--- config.mk ---
export PLATFORM = asap7
export DESIGN_NAME = hazard_detector
export DESIGN_NICKNAME = d
export VERILOG_FILES = /design/src/rtl/hazard.sv /design/src/rtl/rv32i_types.sv /design/src/rtl/sat_counter.sv /design/src/rtl/hazard_detector.sv
export SDC_FILE = /design/constraint.sdc
export NUM_CORES = 1
export LEC_CHECK = 0
export BUFFER_PORTS_ARGS = -buffer_cell BUFx2_ASAP7_75t_R
export CAP_MARGIN = 30
export CORE_ASPECT_RATIO = 1.75
export CORE_MARGIN = 1.5
export CORE_UTILIZATION = 37
export CORNER = TC
export DETAILED_ROUTE_END_ITERATION = 7
export GPL_TIMING_DRIVEN = 0
export SLEW_MARGIN = 5
export SYNTH_ARGS = -nofsm -noshare
export SYNTH_HDL_FRONTEND = slang
export SYNTH_SLANG_ARGS = --single-unit
--- constraint.sdc ---
# times in ps, capacitances in fF
create_clock -name clk -period 780 [get_ports clk]
set_input_delay 117 -clock clk [delete_from_list [all_inputs] [get_ports clk]]
set_output_delay 117 -clock clk [all_outputs]
set_load 10 [all_outputs]
--- src/rtl/hazard.sv ---
// Hazard-unit namespace: controller state encoding and forwarding-mux selects.
package hazard;

  typedef enum logic [1:0] {
    RUN         = 2'd0,
    MEM_STALL   = 2'd1,
    LOAD_BUBBLE = 2'd2
  } hazard_state_t;

  typedef enum logic [1:0] {
    FWD_REGFILE = 2'd0,
    FWD_EX_MEM  = 2'd1,
    FWD_MEM_WB  = 2'd2
  } forwardingmux;

endpackage : hazard

--- src/rtl/rv32i_types.sv ---
// Shared RV32I register-file types used across the pipeline.
package rv32i_types;

  typedef logic [4:0] rv32i_reg;

endpackage : rv32i_types

--- src/rtl/sat_counter.sv ---
// Saturating up-counter: holds at all-ones instead of wrapping.
module sat_counter #(
  parameter int unsigned W = 32
) (
  input  logic         clk,
  input  logic         rst,
  input  logic         inc_i,
  output logic [W-1:0] count_o
);

  localparam logic [W-1:0] ONE = W'(1);

  logic [W-1:0] count_q;
  logic [W-1:0] count_d;

  always_comb begin
    count_d = count_q;
    if (inc_i && (count_q != {W{1'b1}})) begin
      count_d = count_q + ONE;
    end else begin
      count_d = count_q;
    end
  end

  always_ff @(posedge clk) begin
    if (rst) begin
      count_q <= '0;
    end else begin
      count_q <= count_d;
    end
  end

  assign count_o = count_q;

endmodule : sat_counter

--- src/rtl/hazard_detector.sv ---
// Pipeline hazard controller: combinational stall/flush/bubble enables plus
// registered performance counters tracking memory stalls, load-use and flushes.
module hazard_detector
  import rv32i_types::*;
  import hazard::*;
#(
  parameter int unsigned CNT_W = 32
) (
  input  logic             clk,
  input  logic             rst,
  input  rv32i_reg         ID_rs1_i,
  input  rv32i_reg         ID_rs2_i,
  input  logic             ID_uses_rs1_i,
  input  logic             ID_uses_rs2_i,
  input  rv32i_reg         EX_rd_i,
  input  logic             EX_is_load_i,
  input  logic             EX_br_taken_i,
  input  logic             imem_read_i,
  input  logic             imem_resp_i,
  input  logic             dmem_read_i,
  input  logic             dmem_write_i,
  input  logic             dmem_resp_i,
  output logic             PC_load_o,
  output logic             IF_ID_load_o,
  output logic             ID_EX_load_o,
  output logic             EX_MEM_load_o,
  output logic             MEM_WB_load_o,
  output logic             IF_ID_flush_o,
  output logic             ID_EX_bubble_o,
  output logic             stall_o,
  output logic [CNT_W-1:0] load_use_cnt_o,
  output logic [CNT_W-1:0] mem_stall_cyc_o,
  output logic [CNT_W-1:0] mem_stall_evt_o,
  output logic [CNT_W-1:0] flush_cnt_o
);

  hazard_state_t state_q;
  hazard_state_t state_d;

  logic mem_busy_s;
  logic load_use_s;
  logic rs1_hit_s;
  logic rs2_hit_s;

  logic inc_load_use_s;
  logic inc_stall_cyc_s;
  logic inc_stall_evt_s;
  logic inc_flush_s;

  assign mem_busy_s = (imem_read_i & ~imem_resp_i)
                    | ((dmem_read_i | dmem_write_i) & ~dmem_resp_i);

  // x0 is hard-wired zero, so a load targeting it never creates a dependency.
  assign rs1_hit_s  = ID_uses_rs1_i & (EX_rd_i == ID_rs1_i);
  assign rs2_hit_s  = ID_uses_rs2_i & (EX_rd_i == ID_rs2_i);
  assign load_use_s = EX_is_load_i & (EX_rd_i != 5'd0) & (rs1_hit_s | rs2_hit_s);

  always_comb begin
    PC_load_o      = 1'b1;
    IF_ID_load_o   = 1'b1;
    ID_EX_load_o   = 1'b1;
    EX_MEM_load_o  = 1'b1;
    MEM_WB_load_o  = 1'b1;
    IF_ID_flush_o  = 1'b0;
    ID_EX_bubble_o = 1'b0;
    stall_o        = 1'b0;
    if (rst || mem_busy_s) begin
      // Freeze everything; held hazards are re-evaluated once memory answers.
      PC_load_o      = 1'b0;
      IF_ID_load_o   = 1'b0;
      ID_EX_load_o   = 1'b0;
      EX_MEM_load_o  = 1'b0;
      MEM_WB_load_o  = 1'b0;
      stall_o        = 1'b1;
    end else if (EX_br_taken_i) begin
      IF_ID_flush_o  = 1'b1;
      ID_EX_bubble_o = 1'b1;
    end else if (load_use_s) begin
      PC_load_o      = 1'b0;
      IF_ID_load_o   = 1'b0;
      ID_EX_bubble_o = 1'b1;
      stall_o        = 1'b1;
    end else begin
      stall_o        = 1'b0;
    end
  end

  always_comb begin
    state_d = RUN;
    if (mem_busy_s) begin
      state_d = MEM_STALL;
    end else if (load_use_s) begin
      state_d = LOAD_BUBBLE;
    end else begin
      state_d = RUN;
    end
  end

  always_ff @(posedge clk) begin
    if (rst) begin
      state_q <= RUN;
    end else begin
      state_q <= state_d;
    end
  end

  assign inc_stall_cyc_s = mem_busy_s;
  assign inc_stall_evt_s = mem_busy_s & (state_q != MEM_STALL);
  assign inc_flush_s     = ~mem_busy_s & EX_br_taken_i;
  assign inc_load_use_s  = ~mem_busy_s & ~EX_br_taken_i & load_use_s;

  sat_counter #(.W(CNT_W)) u_load_use_cnt (
    .clk     (clk),
    .rst     (rst),
    .inc_i   (inc_load_use_s),
    .count_o (load_use_cnt_o)
  );

  sat_counter #(.W(CNT_W)) u_mem_stall_cyc (
    .clk     (clk),
    .rst     (rst),
    .inc_i   (inc_stall_cyc_s),
    .count_o (mem_stall_cyc_o)
  );

  sat_counter #(.W(CNT_W)) u_mem_stall_evt (
    .clk     (clk),
    .rst     (rst),
    .inc_i   (inc_stall_evt_s),
    .count_o (mem_stall_evt_o)
  );

  sat_counter #(.W(CNT_W)) u_flush_cnt (
    .clk     (clk),
    .rst     (rst),
    .inc_i   (inc_flush_s),
    .count_o (flush_cnt_o)
  );

endmodule : hazard_detector

==> results of run 1 <==
## worst paths after layout
path | end | start | slack (ps) | depth (start not counted)
min reg2reg | u_load_use_cnt.count_o[19] | u_load_use_cnt.count_o[19] | 56 | 1
max | PC_load_o | EX_rd_i[4] | 296 | 10
max reg2reg | u_load_use_cnt.count_o[29] | u_load_use_cnt.count_o[3] | 391 | 9
min | u_load_use_cnt.count_o[19] | u_load_use_cnt.count_o[19] | 56 | 1
## worst reg2reg max path, stage by stage, from the launching register on
cell and delay [ps]:
DFFHQNx1 64, OR5x1 52, BUFx3 27, OR4x1 43, BUFx6f 23, OR4x1 48
AND3x2 31, BUFx6f 26, NAND3x1 28, AND3x2 31
## cell usage after synthesis, drive strengths merged, types with 4 or more instances
library cell	instances
NOR3	11
AO21	37
AND3	59
OR5	12
XNOR2	40
OA211	20
AND2	39
NAND2	35
INV	140
BUF	38
OA21	7
AOI211	4
DFFHQN	130
OAI21	32
OR2	31
AOI21	19
NOR2	19
AND4	7
OR4	58
OR3	59
## cell type report
cell class / instances / area [um2]
buffer: 38 / 3.033
fill: 1458 / 140.1
inverter: 140 / 6.124
timing repair buffer: 160 / 11.66
multi-input combinational: 500 / 52.30
sequential: 130 / 37.91
clock inverter: 8 / 0.6415
tap: 158 / 4.607
clock buffer: 24 / 7.348
## stage by stage
| step | total power, mW | cells | utilization | worst slack [ps] |
|---|---|---|---|---|
| after floorplan | 0.2282 | 808 | - | 317.2 |
| after global routing | 0.5469 | 1158 | 0.4687 | 286.8 |
| after global placement | 0.2360 | 1126 | 0.4384 | 296.2 |
| final | 0.5345 | 1158 | 0.4687 | 295.5 |
| after detailed placement | 0.2361 | 1126 | 0.4384 | 295.8 |
| after CTS | 0.5382 | 1158 | 0.4687 | 294.9 |
## power by group through the flow
stage / clock, mW / combinational, mW / sequential, mW
after global placement: 0 / 0.0296 / 0.206
after global routing: 0.315 / 0.0309 / 0.201
final: 0.304 / 0.0295 / 0.201
after floorplan: 0 / 0.0220 / 0.206
after detailed placement: 0 / 0.0297 / 0.206
after CTS: 0.307 / 0.0298 / 0.201
## metal layers
metal  global-route usage  up-vias
M5                0.02307        0
M2                 0.1613     4065
M4                0.03277       75
M7                      0        -
M3                 0.1729      324
M6                      0        0
M1                      -     3076
## layout by cell type (no fill, tap or decap), drive strengths merged, types with 2 or more instances in the layout
cell type  netlist  routed
AND2            39      39
AND3            59      59
AND4             7       7
AND5             2       2
AO21            37      37
AOI21           19      19
AOI211           4       4
BUF             38     222
DFFHQN         130     130
INV            140     148
NAND2           35      35
NAND3            3       3
NOR2            19      19
NOR3            11      11
OA21             7       7
OA211           20      20
OAI21           32      32
OR2             31      31
OR3             59      59
OR4             58      58
OR5             12      12
XNOR2           40      40
## logic make-up (layout without fill, tap and decap cells)
kind of cell | count (synthesis) | after routing | synth area share
compound gates | 125 | 125 | 0.1400
xor+xnor | 40 | 40 | 0.06456
buf+inv | 178 | 370 | 0.09215
flops | 130 | 130 | 0.3815
simple gates | 335 | 335 | 0.3218
## registers in the layout (all words and copies together), names as in the netlist
name and flops:
u_load_use_cnt.count_o 32, u_mem_stall_cyc.count_o 32, u_flush_cnt.count_o 32, state_q 2, u_mem_stall_evt.count_o 32
==> flow_summary_export.csv, run 1 <==
group,metric,value,unit
outcome,status,"completed",
power_and_ir_drop,p_int,0.4160,mW
run,drv_cap,0,
global_route,grt_pass1_wl,3823,um
logic_synthesis,syn_avg_cell_area,0.1230,um2
critical_path,crit_path_max_incr_delay,34,ps
logic_synthesis,ys_warn_count,1,
sta,timing.setup.tns,0,ps
sta,max_slew_margin,0.6885,
routing,drc,0,
clocking,cts.sinks,130,
logic_synthesis,synth.distinct_cells,33,
critical_path,cp_num_buf_inv,5,
routing,vias_per_cell,6.511,
clocking,cts.clk_slew.worst_paths,12,ps
critical_path,crit_type,"in2out",
power_and_ir_drop,leakagePower,123.2,nW
cells_and_area,stdcell_area,123.6,um2
global_route,grt_max_degree,17,
routing,wl_m3,1297,um
logic_synthesis,async_flop_share,0,
sta,clock_skew,9.949,ps
sta,clock.fmax,2064,MHz
cells_and_area,drive_above_1_share,0.3740,
clocking,cts_tree,"done",
power_and_ir_drop,peakVddDrop,0.001546,V
sta,fin_crit,484.5,ps
power_and_ir_drop,pwr-share-comb,0.055,
sta,finalSetupViolCount,0,
critical_path,path_delay_family,"buffers and inverters",
routing,drt_pass1_iterations,3,
critical_path,worstPathCellList,"BUFx2, XNOR2x2, AND4x1, AO32x1, BUFx2, AND2x2, INVx1, OA21x2, BUFx2, BUFx2",
power_and_ir_drop,power_density,4323,mW/mm2
cells_and_area,antennaDiodeCount,0,
logic_synthesis,synth-main-ff-cell,"DFFHQNx1",
clocking,cts_buffers,17,
critical_path,cpMostUsedCell,"BUFx2",
critical_path,cp_slowest_cell,"BUFx2",
logic_synthesis,ys_seq_area_frac,0.3815,
place,routabilityCongestion,0.5495,
critical_path,crit_arrival,367,ps
power_and_ir_drop,clkPwrFrac,0.569,
sta,drv_slew,0,
logic_synthesis,synth_top_cell_by_area,"DFFHQNx1",
global_route,overflow,0,
routing,drt-m2-wl,910,um
critical_path,critPathRequiredTime,663,ps
logic_synthesis,syn-cell-area,99.36,um2
sta,worst_pin_slew,99.67,ps
place,placed_area,115.6,um2
clocking,clock_path_buffers,2,
routing,dr_wl_m4,223,um
power_and_ir_drop,seq_power_share,0.376,
logic_synthesis,synth_seq_cells,130,
cells_and_area,nets,1013,
critical_path,crit_fanout,6,
die,initial_core_util,0.3767,
routing,ant_nets,0,
clocking,cts_root_buffer,"BUFx8",
routing,wl_per_cell,2.160,um
sta,rsz0062_at_grt,"false",
place,dp_hpwl,1971,um
critical_path,end_kind,"output pin",
routing,drt-total-wl,2501,um
die,core_area,263.8,um2
clocking,holdBufCountCts,0,
logic_synthesis,netlist.area_leader.share,0.3815,
global_route,grt_use_total,0.08043,
critical_path,cp-start-kind,"primary input",
die,io-pin-count,162,
routing,drt_iter0_drc,126,
die,dieArea,379.7,um2
routing,vias,7540,
sta,post-route-period-util,0.6211,
clocking,postCtsSetupRepairBufs,0,
die,fp.dieW,15.39,um
sta,hold_slack,56.22,ps
logic_synthesis,synthTopCellsByArea,"DFFHQNx1, XNOR2x2, INVx1",
die,die_h,24.68,um
clocking,ctsResizeCount,0,
clocking,clock_latency,81,ps
power_and_ir_drop,swShare,0.2213,
clocking,cts_max_level,4,
die,row_count,79,
power_and_ir_drop,p_sw,0.1183,mW
place,io_buffers,160,
sta,hold_viol,0,
logic_synthesis,syn_nets,834,
global_route,grt_pass1_vias,7223,
logic_synthesis,synth_cells,808,
cells_and_area,area_delta_synth_final,24.42,%
hold_path,hp-class,"reg2reg",
routing,dr.max_layer_used,"M5",
No activity file was read; power rests on OpenSTA's default activity.
==> run 2: changes to the inputs <==
--- a/config.mk
+++ b/config.mk
@@ -5,6 +5,7 @@
 export SDC_FILE = /design/constraint.sdc
 export NUM_CORES = 1
 export LEC_CHECK = 0
+export ABC_AREA = 1
 export BUFFER_PORTS_ARGS = -buffer_cell BUFx2_ASAP7_75t_R
 export CAP_MARGIN = 30
 export CORE_ASPECT_RATIO = 1.75
==> constraint.sdc (replaced) <==
# times in ps, capacitances in fF
create_clock -name clk -period 440 [get_ports clk]
set_input_delay 66 -clock clk [delete_from_list [all_inputs] [get_ports clk]]
set_output_delay 66 -clock clk [all_outputs]
set_load 10 [all_outputs]
==> run 2 against run 1 <==
- wire length increased by 21%
- non-clock buffer count is 8 higher
- first-iteration DRC count decreased by 24%
- cell area is 23% higher
- sequential share of layout area fell by 5.7 points
- global-route usage shrank 0.10 points
- critical endpoint is now u_mem_stall_evt.count_o[26]
- largest cell class unchanged
- largest power group unchanged
- highest routed layer unchanged
==> flow_summary_export.csv, run 2 <==
group,metric,value,unit
critical_path,critPathRequiredTime,503,ps
cells_and_area,fillers,1875,
clocking,clock_path_buffers,2,
sta,hold_viol,0,
routing,drt-m2-wl,1141,um
global_route,grt_max_degree,17,
sta,finalSetupViolCount,0,
cells_and_area,mostFrequentLayoutCell,"BUFx2",
logic_synthesis,syn_nets,1103,
sta,drv_slew,0,
logic_synthesis,synth.distinct_cells,34,
sta,post-route-period-util,0.8488,
clocking,cts_root_buffer,"BUFx8",
routing,drc,0,
logic_synthesis,async_flop_share,0,
routing,vias_per_cell,6.308,
hold_path,hold_depth,2,
place,placed_area,145.2,um2
hold_path,min_from,"rst",
power_and_ir_drop,leakagePower,140.0,nW
global_route,grt_use_total,0.07942,
critical_path,cp-start-kind,"flop",
place,dp_hpwl,2421,um
outcome,status,"completed",
logic_synthesis,ys_seq_area_frac,0.2956,
global_route,overflow,0,
clocking,cts.sinks,130,
clocking,holdBufCountCts,0,
logic_synthesis,yosysMostFrequentCell,"INVx1",
logic_synthesis,synth-main-ff-cell,"DFFHQNx1",
die,fp.dieW,17.07,um
sta,timing.setup.tns,0,ps
cells_and_area,nets,1282,
sta,rsz0062_at_grt,"false",
clocking,ctsResizeCount,0,
logic_synthesis,netlist.area_leader.share,0.2956,
power_and_ir_drop,peakVddDrop,0.002811,V
routing,dr_wl_m4,243,um
global_route,grt_pass1_wl,4716,um
hold_path,hp-class,"in2reg",
sta,fin_crit,373.5,ps
logic_synthesis,synth_top_cell_by_area,"DFFHQNx1",
clocking,cts_tree,"done",
cells_and_area,stdcell_area,151.9,um2
cells_and_area,antennaDiodeCount,0,
routing,wl_m3,1543,um
die,io-pin-count,162,
critical_path,r2r-end,"u_mem_stall_evt.count_o[26]",
logic_synthesis,syn_avg_cell_area,0.1191,um2
logic_synthesis,synth_seq_cells,130,
routing,wl_per_cell,2.098,um
global_route,grt_pass1_vias,8972,
routing,ant_nets,0,
critical_path,r2r-start,"u_mem_stall_evt.count_o[1]",
hold_path,holdPathEnd,"state_q[0]",
logic_synthesis,ys_warn_count,1,
power_and_ir_drop,power_density,6185,mW/mm2
place,io_buffers,160,
sta,max_slew_margin,0.7018,
cells_and_area,area_delta_synth_final,18.42,%
die,initial_core_util,0.3759,
routing,drt-total-wl,3033,um
clocking,cts.clk_slew.worst_paths,12,ps
sta,clock.fmax,2678,MHz
logic_synthesis,synth_cells,1077,
logic_synthesis,synth_common_cells,"INVx1, NOR2x1, DFFHQNx1",
place,dp.cells,1417,
cells_and_area,final_cell_mix,"BUFx2, INVx1, NOR2x1",
clocking,clock_latency,81,ps
power_and_ir_drop,power,0.9392,mW
critical_path,crit_arrival,436,ps
routing,vias,9121,
sta,hold_slack,12.94,ps
clocking,cts_buffers,17,
critical_path,end_kind,"flop",
critical_path,crit_fanout,10,
die,core_area,341.2,um2
die,row_count,90,
sta,worst_pin_slew,95.43,ps
cells_and_area,final-instance-count-excl-fill,1446,
critical_path,crit_type,"reg2reg",
place,routabilityCongestion,0.5649,
critical_path,r2r_slack,67,ps
sta,clock_skew,7.450,ps
routing,drt_pass1_iterations,4,
clocking,cts_max_level,4,
logic_synthesis,syn-cell-area,128.2,um2
cells_and_area,drive_above_1_share,0.3160,
die,dieArea,471.7,um2
die,die_h,27.63,um
clocking,postCtsSetupRepairBufs,0,
critical_path,rr_worst_depth,11,
routing,drt_iter0_drc,96,
run,drv_cap,0,
logic_synthesis,synthTopCellsByArea,"DFFHQNx1, AOI21x1, NOR2x1",
==> run 2: layout make-up <==
class / instances / area (um2) / share of cell area
well taps: 180 / 5.249 / 0.03456
multi-input cells: 729 / 78.76 / 0.5186
clock buffers: 26 / 6.488 / 0.04272
repair buffers: 160 / 11.66 / 0.07681
flip-flops and latches: 130 / 37.91 / 0.2496
plain buffers: 46 / 3.776 / 0.02487
clock inverters: 3 / 0.2187 / 0.001440
inverters: 172 / 7.800 / 0.05136
==> run 2: through the flow <==
step	setup slack (ps)	utilization
floorplan	81.24	-
global placement	66.55	0.4255
detailed placement	65.70	0.4255
CTS	65.10	0.4451
global route	50.15	0.4451
finish	66.52	0.4451
==> run 2: power by group <==
part / internal (mW) / total, mW / switching [mW] / leakage [nW]
clock: 0.306 / 0.469 / 0.163 / 10.2
combinational: 0.0319 / 0.105 / 0.0728 / 101
sequential: 0.360 / 0.366 / 0.00562 / 28.6
==> run 2: kinds of logic after synthesis <==
family,share of synthesized area
and+or+nand+nor,0.3122
AOI/OAI and AO/OA,0.2307
buffers and inverters,0.09027
DFF,0.2956
xor gates and xnor gates,0.07128
==> run 2: routing by layer <==
| layer | GRT usage | share of wire | up-vias |
|---|---|---|---|
| M1 | - | - | 3773 |
| M2 | 0.1663 | 0.38 | 4930 |
| M3 | 0.1671 | 0.51 | 333 |
| M4 | 0.02744 | 0.080 | 85 |
| M5 | 0.02421 | 0.035 | 0 |
| M6 | 0 | 0 | 0 |
| M7 | 0 | 0 | - |
==> run 2: worst max-delay path, stage by stage, from the launching register on <==
cell      delay, ps
DFFHQNx1         71
NOR2x2           24
NAND2x2          26
NOR2x2           25
INVx4            16
NOR2x2           18
NAND2x2          26
NOR3x1           24
AOI21x1          50
BUFx6f           40
OAI21x1          14
AOI21x1          15
==> run 2: how the worst max path moves through the flow <==
stage | to | startpoint | slack (ps) | cells past startpoint
6_report | u_mem_stall_evt.count_o[26] | u_mem_stall_evt.count_o[1] | 67 | 11
3_3_place_gp | u_mem_stall_evt.count_o[27] | u_mem_stall_evt.count_o[1] | 67 | 11
5_1_grt | u_mem_stall_evt.count_o[26] | u_mem_stall_evt.count_o[1] | 50 | 11
2_1_floorplan | u_mem_stall_evt.count_o[27] | u_mem_stall_evt.count_o[4] | 81 | 11
3_5_place_dp | u_mem_stall_evt.count_o[27] | u_mem_stall_evt.count_o[1] | 66 | 11
4_1_cts | u_mem_stall_evt.count_o[27] | u_mem_stall_evt.count_o[1] | 65 | 11
==> run 3: changes to the inputs <==
==> constraint.sdc (replaced) <==
# times in ps, capacitances in fF
create_clock -name clk -period 340 [get_ports clk]
set_input_delay 51 -clock clk [delete_from_list [all_inputs] [get_ports clk]]
set_output_delay 51 -clock clk [all_outputs]
set_load 10 [all_outputs]
==> run 3 against run 2 <==
- cell area grew 3.7%
- combinational power rose by 37%
- sequential power rose by 29%
- non-clock buffer count grew 36
- clock skew decreased by 0.20 ps
- sequential share of layout area decreased by 0.90 points
- via count grew 3.0%
- total power increased by 40%
- core utilization rose by 1.7 points
- final cell count rose by 2.6%
- flip-flop and latch count did not move
- worst setup slack got worse by 61 ps
- critical endpoint is now u_mem_stall_evt.count_o[14]
- largest power group unchanged
==> flow_summary_export.csv, run 3 (synthesized netlist as in run 2, its figures left out) <==
group,metric,value,unit
routing,drc,0,
sta,rsz0062_at_grt,"true",
place,placed_area,145.4,um2
sta,hold_viol,0,
die,die_h,27.63,um
critical_path,critPathRequiredTime,411,ps
global_route,overflow,0,
die,row_count,90,
run,drv_cap,0,
sta,finalSetupViolCount,0,
global_route,grt_use_total,0.08054,
place,io_buffers,160,
die,initial_core_util,0.3759,
clocking,clock_path_buffers,2,
critical_path,end_kind,"flop",
place,dp_slack,-35.12,ps
clocking,cts_buffers,17,
cells_and_area,antennaDiodeCount,0,
cells_and_area,stdcell_area,157.6,um2
cells_and_area,mostFrequentLayoutCell,"BUFx2",
critical_path,cp-start-kind,"flop",
routing,drt_iter0_drc,106,
clocking,clock_latency,80,ps
place,dp_hpwl,2456,um
global_route,grt_max_degree,17,
sta,fin_crit,334.0,ps
sta,post-route-period-util,0.9824,
die,core_area,341.2,um2
critical_path,crit_arrival,405,ps
routing,drt-total-wl,3114,um
die,io-pin-count,162,
clocking,cts_tree,"done",
die,fp.dieW,17.07,um
outcome,status,"completed",
hold_path,hp-class,"in2reg",
routing,vias,9394,
cells_and_area,final_cell_mix,"BUFx2, INVx1, NOR2x1",
clocking,cts.clk_slew.worst_paths,12,ps
critical_path,crit_fanout,6,
routing,drt_pass1_iterations,3,
routing,ant_nets,0,
sta,clock_skew,7.254,ps
routing,vias_per_cell,6.330,
clocking,cts_max_level,4,
sta,worst_slack,5.990,ps
cells_and_area,nets,1318,
clocking,cts.sinks,130,
power_and_ir_drop,leakagePower,151.1,nW
cells_and_area,area_delta_synth_final,22.85,%
sta,drv_slew,0,
global_route,grt_pass1_vias,9220,
sta,max_slew_margin,0.7027,
sta,worst_pin_slew,95.13,ps
die,dieArea,471.7,um2
routing,wl_per_cell,2.098,um
critical_path,crit_type,"reg2reg",
sta,clock.fmax,2994,MHz
place,routabilityCongestion,0.5475,
power_and_ir_drop,power_density,8353,mW/mm2
power_and_ir_drop,peakVddDrop,0.004321,V
global_route,grt_pass1_wl,4744,um
clocking,cts_root_buffer,"BUFx8",
cells_and_area,drive_above_1_share,0.3459,
-- run 3: cell types whose count changed in the layout (fill, tap and decap cells not counted), moves of 3 or more --
cell | previous run | this run
BUFx10 | 3 | 6
BUFx2 | 194 | 190
BUFx3 | 10 | 39
BUFx6f | 2 | 12
INVx1 | 156 | 150
INVx3 | 4 | 7
NAND2x1 | 117 | 114
NAND2x2 | 4 | 7
-- run 3: critical path: stages, from the launching register on --
cell and delay [ps]:
DFFHQNx1 65, NOR2x2 22, NAND2x2 22, NOR2x2 24
INVx4 16, NOR2x2 17, NAND2x2 27, NOR3x2 25
AOI21x1 26, BUFx6f 27, BUFx6f 18, OA21x2 22
NOR2x1 9
-- run 3: path summary, 6_finish.rpt --
kind	startpoint	depth (start not counted)	slack, ps	to
worst max-delay path	u_mem_stall_evt.count_o[0]	12	6	u_mem_stall_evt.count_o[14]
worst min-delay path	EX_is_load_i	4	16	state_q[1]
worst min register to register	u_mem_stall_evt.count_o[16]	1	57	u_mem_stall_evt.count_o[16]
worst max register to register	u_mem_stall_evt.count_o[0]	12	6	u_mem_stall_evt.count_o[14]
-- run 3: through the flow --
step           power, mW  utilization  instances  TNS, ps  hold WS (ps)
2_1_floorplan     0.5934            -       1077   -27.84         54.58
3_3_place_gp      0.6229       0.4261       1417    -1148         56.23
3_5_place_dp      0.6233       0.4261       1417    -1255         56.31
4_1_cts            1.324       0.4547       1462   -1.019         11.49
5_1_grt            1.344       0.4618       1484   -14.90         13.36
6_report           1.316       0.4618       1484        0         16.05
-- run 3: cell type report --
class | count | area, um2
multi-input cells | 729 | 79.32
clock inverters | 3 | 0.2479
repair buffers | 199 | 15.29
inverters | 172 | 7.946
well taps | 180 | 5.249
clock buffers | 28 | 7.669
fillers | 1882 | 183.6
flip-flops and latches | 130 | 37.91
plain buffers | 43 | 3.922
-- run 3: power by group --
part           internal (mW)  leakage (nW)  switching (mW)
Sequential             0.466          28.6         0.00706
Clock                  0.478          12.3           0.221
Combinational         0.0471           110          0.0966
Total                  0.991           151           0.325
-- run 3: what timing repair did --
| action | in CTS | in global routing |
|---|---|---|
| endpoints found under the setup margin | 85 | 100 |
| hold buffers | 1 | 0 |
| pin swaps | 5 | 17 |
| gates resized for setup | 11 | 9 |
| gates cloned | 1 | 0 |
| setup buffers | 13 | 24 |
| endpoints found under the hold margin | 1 | 0 |
-- run 3: per-layer routing --
layer  wire [um]  vias to the layer above  track usage
M5           120                        4      0.02672
M1             -                     3845            -
M6             0                        4            0
M2          1082                     5086       0.1532
M7             0                        -            0
M3          1644                      355       0.1777
M4           266                      100      0.03148
